**src/rtl/cpu_pkg.sv**
```systemverilog
// Shared CPU definitions for the branch sequencer.
// Contents: branch opcode, instruction-register field positions and the
// branch FSM state enumeration.
package cpu_pkg;

    localparam logic [4:0] OP_BR = 5'b10010;

    // Instruction-register field positions
    localparam int unsigned OpMsb = 31;
    localparam int unsigned OpLsb = 27;
    localparam int unsigned RaMsb = 26;
    localparam int unsigned RaLsb = 23;
    localparam int unsigned C2Msb = 22;
    localparam int unsigned C2Lsb = 19;

    typedef enum logic [2:0] {
        StIdle,
        StT3,
        StT4,
        StT5,
        StT6
    } state_e;

endpackage

```
**src/rtl/sat_counter16.sv**
```systemverilog
// 16-bit up-counter that saturates at 16'hFFFF instead of wrapping.
// Ports:
//   clk   - rising-edge clock
//   clr_n - synchronous active-low clear
//   inc   - count enable, one increment per cycle while high
//   count - current count
module sat_counter16 (
    input  logic        clk,
    input  logic        clr_n,
    input  logic        inc,
    output logic [15:0] count
);

    logic [15:0] count_q;
    logic [15:0] count_d;

    always_comb begin
        count_d = count_q;
        if (inc && (count_q != 16'hFFFF)) begin
            count_d = count_q + 16'd1;
        end
    end

    always_ff @(posedge clk) begin
        if (!clr_n) begin
            count_q <= '0;
        end else begin
            count_q <= count_d;
        end
    end

    assign count = count_q;

endmodule

```
**src/rtl/branch_seq.sv**
```systemverilog
// Control sequencer for conditional branch execution (T3..T6 micro-steps).
// Ports:
//   clk, clr_n           - clock and synchronous active-low reset
//   start, ir            - decoded-instruction handshake and instruction word
//   con                  - CON flip-flop result, consumed in T6
//   c2_field             - registered C2 field feeding the CON flip-flop
//   gra, rout, con_in    - T3 strobes (select Ra, drive bus, load CON)
//   pc_out, y_in         - T4 strobes
//   c_out, z_in, alu_add - T5 strobes
//   zlo_out, pc_in       - T6 strobes (pc_in gated by con)
//   busy, done, taken    - status; done/taken pulse in T6
//   illegal              - pulse after start with a non-branch opcode
//   taken_cnt            - saturating count of taken branches
module branch_seq
    import cpu_pkg::*;
(
    input  logic        clk,
    input  logic        clr_n,
    input  logic        start,
    input  logic [31:0] ir,
    input  logic        con,
    output logic [3:0]  c2_field,
    output logic        gra,
    output logic        rout,
    output logic        con_in,
    output logic        pc_out,
    output logic        y_in,
    output logic        c_out,
    output logic        z_in,
    output logic        alu_add,
    output logic        zlo_out,
    output logic        pc_in,
    output logic        busy,
    output logic        done,
    output logic        taken,
    output logic        illegal,
    output logic [15:0] taken_cnt
);

    state_e      state_q, state_d;
    logic [31:0] ir_q;
    logic        accept, bad_op;
    logic        t3_q, t4_q, t5_q, t6_q;
    logic        busy_q, illegal_q;

    // State register
    always_ff @(posedge clk) begin
        if (!clr_n) begin
            state_q <= StIdle;
        end else begin
            state_q <= state_d;
        end
    end

    // Next state; start is only looked at in IDLE, so it is ignored while busy
    always_comb begin
        state_d = state_q;
        accept  = 1'b0;
        bad_op  = 1'b0;
        unique case (state_q)
            StIdle: begin
                if (start) begin
                    if (ir[OpMsb:OpLsb] == OP_BR) begin
                        accept  = 1'b1;
                        state_d = StT3;
                    end else begin
                        bad_op = 1'b1;
                    end
                end
            end
            StT3:    state_d = StT4;
            StT4:    state_d = StT5;
            StT5:    state_d = StT6;
            StT6:    state_d = StIdle;
            default: state_d = StIdle;
        endcase
    end

    // Output registers decoded from the next state so each strobe is a flop
    always_ff @(posedge clk) begin
        if (!clr_n) begin
            ir_q      <= '0;
            t3_q      <= 1'b0;
            t4_q      <= 1'b0;
            t5_q      <= 1'b0;
            t6_q      <= 1'b0;
            busy_q    <= 1'b0;
            illegal_q <= 1'b0;
        end else begin
            if (accept) begin
                ir_q <= ir;
            end
            t3_q      <= (state_d == StT3);
            t4_q      <= (state_d == StT4);
            t5_q      <= (state_d == StT5);
            t6_q      <= (state_d == StT6);
            busy_q    <= (state_d != StIdle);
            illegal_q <= bad_op;
        end
    end

    assign c2_field = ir_q[C2Msb:C2Lsb];
    assign gra      = t3_q;
    assign rout     = t3_q;
    assign con_in   = t3_q;
    assign pc_out   = t4_q;
    assign y_in     = t4_q;
    assign c_out    = t5_q;
    assign z_in     = t5_q;
    assign alu_add  = t5_q;
    assign zlo_out  = t6_q;
    assign done     = t6_q;
    assign busy     = busy_q;
    assign illegal  = illegal_q;

    // The only paths from con to outputs
    assign pc_in = t6_q & con;
    assign taken = t6_q & con;

    sat_counter16 u_taken_cnt (
        .clk   (clk),
        .clr_n (clr_n),
        .inc   (taken),
        .count (taken_cnt)
    );

    // Opcode and Ra are held for the datapath but not decoded further here
    logic unused_ir_q;
    assign unused_ir_q = ^{ir_q[OpMsb:OpLsb], ir_q[RaMsb:RaLsb], ir_q[C2Lsb-1:0]};

endmodule

```
**config.mk**
```make
export PLATFORM = ihp-sg13g2
export DESIGN_NAME = branch_seq
export DESIGN_NICKNAME = d
export VERILOG_FILES = /design/src/rtl/cpu_pkg.sv /design/src/rtl/sat_counter16.sv /design/src/rtl/branch_seq.sv
export SDC_FILE = /design/constraint.sdc
export NUM_CORES = 1
export LEC_CHECK = 0
export BUFFER_PORTS_ARGS = -buffer_cell sg13g2_buf_2
export CORE_MARGIN = 22
export CORE_UTILIZATION = 51
export DETAILED_ROUTE_END_ITERATION = 8
export GPL_TIMING_DRIVEN = 0
export PLACE_DENSITY = 0.87
export SLEW_MARGIN = 20
export SYNTH_ARGS = -nofsm -noshare
export SYNTH_HDL_FRONTEND = slang
export SYNTH_SLANG_ARGS = --single-unit
```
**constraint.sdc**
```tcl
create_clock -name clk -period 1.9 [get_ports clk]
set_input_delay 0.095 -clock clk [delete_from_list [all_inputs] [get_ports clk]]
set_output_delay 0.095 -clock clk [all_outputs]
set_load 0.005 [all_outputs]
```
==> results of run 1 <==
state kept, by name, summed over array words and instances (netlist names):
| signal | flops |
|---|---|
| alu_add | 1 |
| busy | 1 |
| pc_out | 1 |
| u_taken_cnt.count | 16 |
| state_q | 3 |
| illegal | 1 |
| ir_q | 4 |
| con_in | 1 |
power by group:
| part | switching, mW | internal, mW |
|---|---|---|
| combinational | 0.0219 | 0.0125 |
| sequential | 0.00100 | 0.799 |
| clock | 0.117 | 0.0973 |
cells in the final DEF (no fill, tap or decap), drive strengths merged, types with 5 or more instances in the layout:
| master | n |
|---|---|
| nor2 | 8 |
| a21oi | 17 |
| and3 | 6 |
| dfrbpq | 28 |
| o21ai | 18 |
| tiehi | 28 |
| inv | 9 |
| nand3 | 11 |
| and4 | 7 |
| and2 | 6 |
| buf | 69 |
| nor3 | 5 |
| nand4 | 6 |
stage by stage:
stage | util (%) | power [mW]
6_report | 68.0 | 1.05
4_1_cts | 68.0 | 1.06
3_5_place_dp | 66.5 | 0.844
2_1_floorplan | - | 0.827
5_1_grt | 68.0 | 1.08
3_3_place_gp | 65.6 | 0.842
how the worst min path moves through the flow:
stage           start               endpoint  slack, ps  cells past startpoint
3_3_place_gp   ir[22]  ir_q[22]$_SDFFE_PN0P_        270                      3
5_1_grt         start     illegal$_SDFF_PN0_         60                      2
3_5_place_dp    start     illegal$_SDFF_PN0_        280                      2
2_1_floorplan   start     illegal$_SDFF_PN0_        190                      1
6_report       ir[22]  ir_q[22]$_SDFFE_PN0P_         70                      3
4_1_cts        ir[22]  ir_q[22]$_SDFFE_PN0P_         60                      3
Yosys cell counts:
master / number / area share [%]
a21oi_1: 17 / 6.1
and3_1: 6 / 3.0
tiehi: 1 / 0.29
buf_2: 1 / 0.36
nor4_1: 2 / 0.87
nand3b_1: 1 / 0.51
nand2b_1: 2 / 0.72
nor2b_1: 3 / 1.1
nand4_1: 6 / 2.6
dfrbpq_1: 28 / 55
nand3_1: 11 / 4.0
nor3_2: 1 / 0.65
nor3_1: 4 / 1.4
or2_1: 2 / 0.72
nand2_1: 3 / 0.87
nor2_1: 8 / 2.3
o21ai_1: 18 / 6.5
buf_1: 10 / 2.9
or4_2: 1 / 0.65
and2_1: 6 / 2.2
buf_4: 1 / 0.58
and4_1: 7 / 4.0
inv_1: 9 / 1.9
or3_2: 2 / 1.2
layer usage:
metal	up-vias	wire (microns)
Metal5	-	0
Metal2	549	2820
Metal1	693	-
Metal3	26	2030
Metal4	0	89
cell type report:
type                       count  area (sq um)
fill                         259          1520
sequential                    28          1370
multi-input combinational    100           991
timing repair buffer          52           461
tie                           28           203
buffer                        12          96.2
clock buffer                   5          72.6
inverter                       9          49.0
kinds of logic after synthesis:
kind of cell,synth area share (%)
and+or+nand+nor,26.8
DFF,54.5
buffers and inverters,5.77
other,0.289
AOI/OAI and AO/OA,12.6
critical path, cell delays in order, from the launching register on:
cell      delay [ps]
dfrbpq_1         220
and4_1           170
buf_4             90
buf_1            140
nand3_1          210
or4_2            270
a21oi_1           80
==> parameters.txt, run 1 <==
Parameter                              Value

Status
  Outcome ... finished, final reports clean

Floorplanning
  IO Pins ... 70
  DIE WIDTH ... between 100 and 150 microns
  Number of well taps ... 0
  CORE AREA ... 4770 sq um
  Initial cell density of the core ... 52.7%
  Total Die Area ... 13000 sq um
  Number of placement rows ... 18
  Chip height ... 114 microns

Global routing
  Pin count of the biggest net entering global routing ... 9
  Metal4 usage ... 0%
  GRT Resource Usage Total ... 5.59%
  Global-route wire length before repair ... ~7.9 mm
  Metal3 capacity usage during global routing ... between 7 and 8%
  GRT busiest layer ... Metal2
  Overflow left after global routing ... 0
  Vias in the first global route ... around 1300
  Metal2 usage in global routing ... 15.4%
  Number of antenna violations at the first check in global routing ... 0

Clock tree
  Number of instances resized during post-cts repair ... 0
  CTS tree ... done
  H-Tree Depth ... 2
  Clk sink count ... 28
  Reg clk slew, reported paths ... 50 ps
  Clock insertion delay at the later pin of the skew report ... around 200 ps
  Post-CTS Hold Fix Bufs ... 0
  Maximum root-to-sink buffer count ... 2
  Total clock buffers created by CTS ... 5
  Clock root buffer master ... buf_4
  Setup fix buffers added after clock tree synthesis ... 0

Placement
  Port buffer count ... 46
  Final weighted congestion in routability-driven placement ... 0.501
  Half-perimeter wire length of the detailed placement result ... between 4 and 5 mm
  Dpl cell area ... 3170 sq um
  DP Cell Count ... about 230
  Worst slack after detailed placement ... ~620 ps

Setup path
  Critical path fanouts, max ... 8
  Slack of the worst reg-to-reg path ... between 600 and 700 ps
  Arr. time, crit path ... 1370 ps
  Kind of critical path ... reg2reg
  Category of the worst setup path launch point ... flip-flop
  Element type at the critical path end ... flip-flop
  Reg-to-reg critical path endpoint ... u_taken_cnt.count[9]$_SDFFE_PN0P_
  First element of the critical path ... u_taken_cnt.count[1]$_SDFFE_PN0P_
  Data required time at the worst endpoint ... 1980 ps
  Reg-to-Reg Start ... u_taken_cnt.count[1]$_SDFFE_PN0P_
  Worst setup path end ... u_taken_cnt.count[9]$_SDFFE_PN0P_
  Depth of the worst register-to-register path ... 6

Yosys
  Average cell area after synthesis ... about 17 sq um
  Synth warnings ... 1
  Number of flip-flops and latches in the synthesized netlist ... 28
  Seq/Total Area, Yosys ... a little over half
  Post-Syn Instances ... 150
  Post-Syn Area ... 2510 sq um
  Count of distinct cell types in the synthesized netlist ... 24

Pwr
  Power per cell area ... about 320 nW/um^2
  Leakage power of the design ... approximately 110 nW
  Worst supply voltage drop on vdd ... around 2.0 mV

STA
  Slew at the pin with the worst max-slew slack ... around 430 ps
  Post-layout worst setup margin ... about 600 ps
  Setup repair after global routing missed its margin ... no
  Min cycle time layout ... approximately 1300 ps
  Setup total negative slack ... 0 ps
  Worst Clk Skew ... 5.91 ps
  Max Clk Rate ... 0.770 GHz
  Final-report hold violation count ... 0
  Number of slew-limit violations in the final report ... 0
  Share of the clock period used by the worst path ... slightly below 70%
  Max-Slew Margin vs Limit ... between 80 and 90%
  Number of max-fanout violations in the final report ... 0
  Setup-failing EPs final ... 0
  Worst hold-check slack ... 71.4 ps

Final layout
  Number of inserted diodes ... 0
  Total non-filler cell area in the finished layout ... 3240 sq um
  Fraction of final layout cells with drive strength greater than 1 ... ~24%
  Number of standard cells in the layout, taps in and fillers out ... approximately 230
  Syn-to-layout area delta ... 29.0%
  Layout Nets ... 272

Route
  Post-DRT Antenna Nets ... 0
  Number of iterations in the first detailed-routing pass ... 4
  Via density ... between 5 and 6
  Number of vias in the routed layout ... about 1300
  WL final ... 4.94 mm
  Starting DRC count in detailed routing ... a little over 60
  Average detailed-routed wire length per instance ... ~21 microns
  # DRC ... 0

Min path
  Hold/Removal Path Class ... in2reg

Flow run
  Max-Cap Viols ... 0
(Power assumes the default switching activity.)
==> inputs of run 2 (changes only) <==
--- a/config.mk
+++ b/config.mk
@@ -7,10 +7,10 @@
 export LEC_CHECK = 0
 export BUFFER_PORTS_ARGS = -buffer_cell sg13g2_buf_2
 export CORE_MARGIN = 22
-export CORE_UTILIZATION = 51
+export CORE_UTILIZATION = 43
 export DETAILED_ROUTE_END_ITERATION = 8
 export GPL_TIMING_DRIVEN = 0
-export PLACE_DENSITY = 0.87
+export PLACE_DENSITY = 0.78
 export SLEW_MARGIN = 20
 export SYNTH_ARGS = -nofsm -noshare
 export SYNTH_HDL_FRONTEND = slang
==> constraint.sdc (replaced) <==
create_clock -name clk -period 1.1 [get_ports clk]
set_input_delay 0.055 -clock clk [delete_from_list [all_inputs] [get_ports clk]]
set_output_delay 0.055 -clock clk [all_outputs]
set_load 0.005 [all_outputs]
==> parameters.txt, run 2 (same netlist as run 1, synthesis figures left out) <==
Parameter                              Value

Status
  Outcome ... finished, final reports clean

Placement
  Half-perimeter wire length of the detailed placement result ... 4.09 mm (+1.2%)
  Port buffer count ... 46 (unchanged)
  Final weighted congestion in routability-driven placement ... 0.494 (-1.4%)

Floorplanning
  Initial cell density of the core ... 43.6% (-9.2 points)
  Number of placement rows ... 20 (+2)
  Chip height ... 120 microns (+5.5%)
  IO Pins ... 70 (unchanged)
  Number of well taps ... 0 (unchanged)
  DIE WIDTH ... 120 microns (+5.5%)
  CORE AREA ... 5770 sq um (+21%)
  Total Die Area ... 14500 sq um (+11%)

Setup path
  Reg-to-Reg Start ... u_taken_cnt.count[0]$_SDFFE_PN0P_
  Arr. time, crit path ... 1140 ps (-230 ps)
  Element type at the critical path end ... flip-flop
  Category of the worst setup path launch point ... flip-flop
  First element of the critical path ... u_taken_cnt.count[0]$_SDFFE_PN0P_
  Data required time at the worst endpoint ... 1170 ps (-810 ps)
  Critical path fanouts, max ... 7 (-1)
  Kind of critical path ... reg2reg

Clock tree
  Clk sink count ... 28 (unchanged)
  Reg clk slew, reported paths ... 50 ps (about the same)
  Total clock buffers created by CTS ... 5 (unchanged)
  H-Tree Depth ... 2 (unchanged)
  Clock insertion delay at the later pin of the skew report ... 190 ps (about the same)
  Post-CTS Hold Fix Bufs ... 0 (unchanged)
  Maximum root-to-sink buffer count ... 2 (unchanged)
  CTS tree ... done
  Clock root buffer master ... buf_4

Route
  Post-DRT Antenna Nets ... 0 (unchanged)
  Via density ... 5.21 (-3.9%)
  Number of vias in the routed layout ... 1291 (+1.8%)
  Average detailed-routed wire length per instance ... 21.1 microns (-0.15%)
  # DRC ... 0 (unchanged)
  WL final ... 5.23 mm (+5.8%)
  Number of iterations in the first detailed-routing pass ... 4 (unchanged)
  Starting DRC count in detailed routing ... 42 (-32%)

Final layout
  Max reg flops ... 16 (unchanged)
  Post-Route Utilization ... 59.8% (-8.2 points)
  Layout Nets ... 286 (+5.1%)
  Number of inserted diodes ... 0 (unchanged)
  Most common library cell in the layout ignoring fill and taps ... buf_2
  Filler cell count ... 326 (+26%)
  Syn-to-layout area delta ... 37.3%
  Fraction of final layout cells with drive strength greater than 1 ... 30.6% (+6.3 points)
  Commonest non-fill, non-tap cells in the layout ... buf_2, tiehi, buf_1

Pwr
  Total net switching power ... 0.234 mW (+67%)
  Leakage power of the design ... 159 nW (+49%)
  Internal power ... 1.57 mW (+73%)
  Combinational cell fraction of total power ... 3.4% (about the same)
  Power per cell area ... 523 nW/um^2 (+62%)
  Sequential Power Share ... 76.5% (+0.3 points)
  Share of total power in the clock network ... 20.1% (-0.4 points)
  Worst supply voltage drop on vdd ... 5.28 mV (+170%)
  Fraction of power spent switching nets ... 13.0% (-0.41 points)
  Power consumption ... 1.81 mW (+72%)

Min path
  Hold/Removal Path Class ... in2reg
  Hold wc startpoint ... ir[21]

STA
  Number of slew-limit violations in the final report ... 0 (unchanged)
  Setup repair after global routing missed its margin ... yes
  Worst hold-check slack ... 40.3 ps (-31.1 ps)
  Setup-failing EPs final ... 0 (unchanged)
  Min cycle time layout ... 1070 ps (-228 ps)
  Max-Slew Margin vs Limit ... 87.1% (+4.3 points)
  Share of the clock period used by the worst path ... 97.4% (+29 points)
  Slew at the pin with the worst max-slew slack ... 325 ps (-108 ps)
  Number of max-fanout violations in the final report ... 0 (unchanged)
  Final-report hold violation count ... 0 (unchanged)
  Setup total negative slack ... 0 ps (unchanged)
  Max Clk Rate ... 0.934 GHz (+21%)
  Worst Clk Skew ... 5.58 ps (-0.329 ps)

Global routing
  GRT Resource Usage Total ... 5.18% (-0.42 points)
  Overflow left after global routing ... 0 (unchanged)
  Vias in the first global route ... 1296 (+3.3%)
  Global-route wire length before repair ... 8.20 mm (+4.2%)
  Number of antenna violations at the first check in global routing ... 0 (unchanged)
  Pin count of the biggest net entering global routing ... 9 (unchanged)

Flow run
  Max-Cap Viols ... 0 (unchanged)
==> run 2: area by class of cell <==
class / count / area (sq um) / area share, %
Multi-Input combinational cell: 100 / 1010 / 29.3
Sequential cell: 28 / 1380 / 40.1
Timing Repair Buffer: 67 / 635 / 18.4
Inverter: 9 / 49.0 / 1.42
Clock buffer: 5 / 72.6 / 2.10
Tie cell: 28 / 203 / 5.89
Buffer: 11 / 98.0 / 2.84
==> run 2: final timing paths <==
kind                                        to  slack [ps]  cells past startpoint
min                      ir_q[21]$_SDFFE_PN0P_          40                      3
max reg2reg  u_taken_cnt.count[9]$_SDFFE_PN0P_          30                      5
max          u_taken_cnt.count[9]$_SDFFE_PN0P_          30                      5
min reg2reg              ir_q[21]$_SDFFE_PN0P_         310                      2
==> run 2: metal layers <==
layer / GRT usage [%] / vias up / routed length [microns]
Metal1: - / 723 / -
Metal2: 15.0 / 550 / 3170
Metal5: 0 / - / 0
Metal3: 6.83 / 18 / 1970
Metal4: 0 / 0 / 89
==> run 2: power groups by stage <==
stage / Combinational, mW / Sequential (mW) / Clock, mW
finish: 0.0623 / 1.38 / 0.363
global route: 0.0717 / 1.38 / 0.413
CTS: 0.0579 / 1.38 / 0.381
detailed placement: 0.0566 / 1.40 / 0
global placement: 0.0544 / 1.40 / 0
floorplan: 0.0283 / 1.40 / 0
==> run 2: metrics by stage <==
step / setup slack, ps / instance area, sq um / std cells
after detailed placement: -176 / 3170 / 229
after global routing: -20.8 / 3450 / 248
final: 28.9 / 3450 / 248
after floorplan: 5.43 / 2710 / 177
after global placement: -125 / 3130 / 223
after CTS: -14.8 / 3330 / 240
==> run 2: critical path: stages, from the launching register on <==
cell and delay (ps):
dfrbpq_2 190, and4_2 200, buf_8 90, nand3_1 140, or4_2 270, a21oi_2 60
==> run 2: what timing repair did <==
item	in CTS	in global routing
hold endpoints to repair	0	0
setup buffers	7	9
setup endpoints to repair	10	20
pin swaps	4	9
gates resized for setup	9	14
==> inputs of run 3 (changes only) <==
--- a/config.mk
+++ b/config.mk
@@ -14,4 +14,5 @@
 export SLEW_MARGIN = 20
 export SYNTH_ARGS = -nofsm -noshare
 export SYNTH_HDL_FRONTEND = slang
+export SYNTH_HIERARCHICAL = 1
 export SYNTH_SLANG_ARGS = --single-unit
==> parameters.txt, run 3 <==
Parameter                              Value

STA
  Min cycle time layout ... 1080 ps (+4.60 ps)
  Number of max-fanout violations in the final report ... 0 (unchanged)
  Setup total negative slack ... 0 ps (unchanged)
  Max-Slew Margin vs Limit ... 91.2% (+4.1 points)
  Final-report hold violation count ... 0 (unchanged)
  Max Clk Rate ... 0.930 GHz (-0.43%)
  Setup-failing EPs final ... 0 (unchanged)
  Worst Clk Skew ... 3.21 ps (-2.37 ps)
  Slew at the pin with the worst max-slew slack ... 221 ps (-104 ps)
  Share of the clock period used by the worst path ... 97.8% (+0.42 points)
  Number of slew-limit violations in the final report ... 0 (unchanged)

Setup path
  Arr. time, crit path ... 1150 ps (about the same)
  Element type at the critical path end ... flip-flop
  Kind of critical path ... reg2reg
  Data required time at the worst endpoint ... 1170 ps (about the same)
  Slack of the worst reg-to-reg path ... 20 ps (about the same)
  Category of the worst setup path launch point ... flip-flop
  Critical path fanouts, max ... 5 (-2)

Yosys
  Post-Syn Instances ... 146 (-2.7%)
  Number of flip-flops and latches in the synthesized netlist ... 28 (unchanged)
  Leading area contributor after synthesis ... dfrbpq_1
  Main combinational cell family by area after synthesis ... simple AND/OR/NAND/NOR gates
  Multiplexer area fraction after synthesis ... 3.63% (+3.6 points)
  Average cell area after synthesis ... 17.1 sq um (+2.1%)
  Xor and xnor area share after synthesis ... 0% (unchanged)
  Most common cell in the netlist ... dfrbpq_1
  Post-synth top flop ... dfrbpq_1
  Synth top cells by count ... dfrbpq_1, and2_1, a21oi_1
  Seq/Total Area, Yosys ... 54.9% (+0.32 points)
  Complex-gate fraction of the synthesized area ... 8.93% (-3.7 points)
  Ranking of synthesized cells by area ... dfrbpq_1, and2_1, nand4_1
  Yosys top cell area share ... 54.9% (+0.32 points)
  Count of distinct cell types in the synthesized netlist ... 22 (-8.3%)
  Post-synthesis simple-gate area fraction ... 28.1% (+1.3 points)
  Post-Syn Area ... 2500 sq um (-0.58%)
  Synth warnings ... 4 (+3)

Route
  Post-DRT Antenna Nets ... 0 (unchanged)
  Number of vias in the routed layout ... 1299 (+0.62%)
  WL final ... 5.38 mm (+2.9%)
  Routed length on Metal4 ... 199 microns (+120%)
  Starting DRC count in detailed routing ... 63 (+50%)
  Number of iterations in the first detailed-routing pass ... 4 (unchanged)
  Average detailed-routed wire length per instance ... 22.6 microns (+7.3%)
  Metal3 wire length ... 2.33 mm (+18%)
  Via density ... 5.46 (+4.8%)
  Total routed wire length on the Metal2 layer ... 2.86 mm (-9.9%)
  # DRC ... 0 (unchanged)
  Highest signal layer in the routed design ... Metal4

Placement
  Final weighted congestion in routability-driven placement ... 0.534 (+8.1%)
  Half-perimeter wire length of the detailed placement result ... 3.88 mm (-5.1%)
  Dpl cell area ... 3120 sq um (-1.5%)
  Port buffer count ... 46 (unchanged)
  DP Cell Count ... 220 (-3.9%)

Pwr
  Fraction of power spent switching nets ... 13.5% (+0.51 points)
  Combinational cell fraction of total power ... 3.2% (-0.2 points)
  Total net switching power ... 0.245 mW (+4.5%)
  Internal power ... 1.57 mW (about the same)
  Leakage power of the design ... 146 nW (-8.1%)
  Worst supply voltage drop on vdd ... 9.03 mV (+71%)
  Sequential Power Share ... 76.0% (-0.5 points)
  Power per cell area ... 545 nW/um^2 (+4.0%)
  Share of total power in the clock network ... 20.8% (+0.7 points)

Final layout
  Footprint of the flip-flops and latches ... 1400 sq um (+0.79%)
  Syn-to-layout area delta ... 33.5%
  Number of inserted diodes ... 0 (unchanged)
  Number of standard cells in the layout, taps in and fillers out ... 238 (-4.0%)
  Layout Nets ... 276 (-3.5%)
  Total non-filler cell area in the finished layout ... 3340 sq um (-3.4%)
  Fraction of final layout cells with drive strength greater than 1 ... 31.1% (+0.45 points)
  Area of the multi-input gates ... 1030 sq um (+2.2%)
  Most common library cell in the layout ignoring fill and taps ... buf_2
  Post-Route Utilization ... 61.3% (+1.4 points)
  Filler cell count ... 306 (-6.1%)
  Commonest non-fill, non-tap cells in the layout ... buf_2, tiehi, buf_1
  Max reg flops ... 16 (unchanged)

Floorplanning
  DIE WIDTH ... 120 microns (-0.19%)
  Total Die Area ... 14500 sq um (-0.37%)
  CORE AREA ... 5450 sq um (-5.6%)
  Initial cell density of the core ... 45.9% (+2.3 points)
  IO Pins ... 70 (unchanged)
  Number of placement rows ... 19 (-5.0%)
  Chip height ... 120 microns (-0.19%)
  Number of well taps ... 0 (unchanged)

Flow run
  Max-Cap Viols ... 0 (unchanged)

Clock tree
  H-Tree Depth ... 2 (unchanged)
  Total clock buffers created by CTS ... 5 (unchanged)
  CTS tree ... done
  Clock insertion delay at the later pin of the skew report ... 200 ps (about the same)
  Maximum root-to-sink buffer count ... 2 (unchanged)
  Reg clk slew, reported paths ... 50 ps (about the same)
  Clock root buffer master ... buf_4
  Clk sink count ... 28 (unchanged)

Status
  Outcome ... finished, final reports clean

Global routing
  Pin count of the biggest net entering global routing ... 9 (unchanged)
  GRT Resource Usage Total ... 4.95% (-0.22 points)
  Global-route wire length before repair ... 7.66 mm (-6.6%)
  Overflow left after global routing ... 0 (unchanged)
  Number of antenna violations at the first check in global routing ... 0 (unchanged)
  Vias in the first global route ... 1209 (-6.7%)

Min path
  Hold/Removal Path Class ... in2reg
## run 3: cell types whose count changed after synthesis, moves of 2 or more
| cell | change |
|---|---|
| and4_1 | -3 |
| nor2_2 | +2 |
| a21oi_1 | -5 |
| mux2_1 | +5 |
| nand2_1 | +3 |
| nand4_1 | +4 |
| nand3_1 | -5 |
| or3_2 | -2 |
| and2_1 | +12 |
| inv_1 | -3 |
| nand2b_1 | -2 |
| o21ai_1 | -7 |
## run 3: repair_timing
action                     4_1_cts  5_1_grt
pin swaps                        5        7
hold buffers                     0        0
setup buffers                    7        6
setup endpoints to repair       11       14
gates resized for setup          4       13
## run 3: area by class of cell
| class | instances | share of cell area (%) |
|---|---|---|
| flip-flops and latches | 28 | 41.8 |
| tie cells | 28 | 6.09 |
| plain buffers | 9 | 1.96 |
| repair buffers | 61 | 16.0 |
| multi-input cells | 101 | 30.9 |
| clock buffers | 5 | 2.18 |
| inverters | 6 | 0.979 |
## run 3: stage by stage
stage	power, mW	hold WS, ps	setup slack (ps)
after floorplan	1.43	154	19.9
after global placement	1.45	232	-109
after detailed placement	1.46	240	-134
after CTS	1.83	26.5	6.90
after global routing	1.87	48.1	-27.9
final	1.82	36.9	24.3
## run 3: logic make-up (layout without fill, tap and decap cells)
| group | Yosys count | count (layout) |
|---|---|---|
| other | 2 | 28 |
| buffers and inverters | 15 | 81 |
| AOI/OAI and AO/OA | 24 | 24 |
| and+or+nand+nor | 72 | 72 |
| DFF | 28 | 28 |
| muxes | 5 | 5 |
## run 3: critical path, cell delays in order (launching register included)
cell	delay, ps
dfrbpq_2	190
and2_2	120
and4_2	210
and4_1	190
buf_1	90
a21oi_1	60
nor3_1	90
## run 3: path summary, 6_finish.rpt
path	startpoint	end	depth (start not counted)
max reg2reg	state_q[2]$_SDFF_PN0_	u_taken_cnt/count[7]$_SDFFE_PN0P_	6
max	state_q[2]$_SDFF_PN0_	u_taken_cnt/count[7]$_SDFFE_PN0P_	6
min reg2reg	state_q[0]$_SDFF_PN0_	state_q[2]$_SDFF_PN0_	1
min	start	illegal$_SDFF_PN0_	3
## run 3: power by group through the flow
stage | clock [mW] | sequential [mW] | combinational [mW]
after floorplan | 0 | 1.40 | 0.0290
after global routing | 0.428 | 1.38 | 0.0668
after detailed placement | 0 | 1.40 | 0.0569
after global placement | 0 | 1.40 | 0.0535
after CTS | 0.395 | 1.38 | 0.0570
final | 0.378 | 1.38 | 0.0582
## run 3: metal layers
layer / vias up / track usage (%)
Metal2: 564 / 12.4
Metal4: 0 / 0.134
Metal1: 684 / -
Metal3: 51 / 7.88
Metal5: - / 0
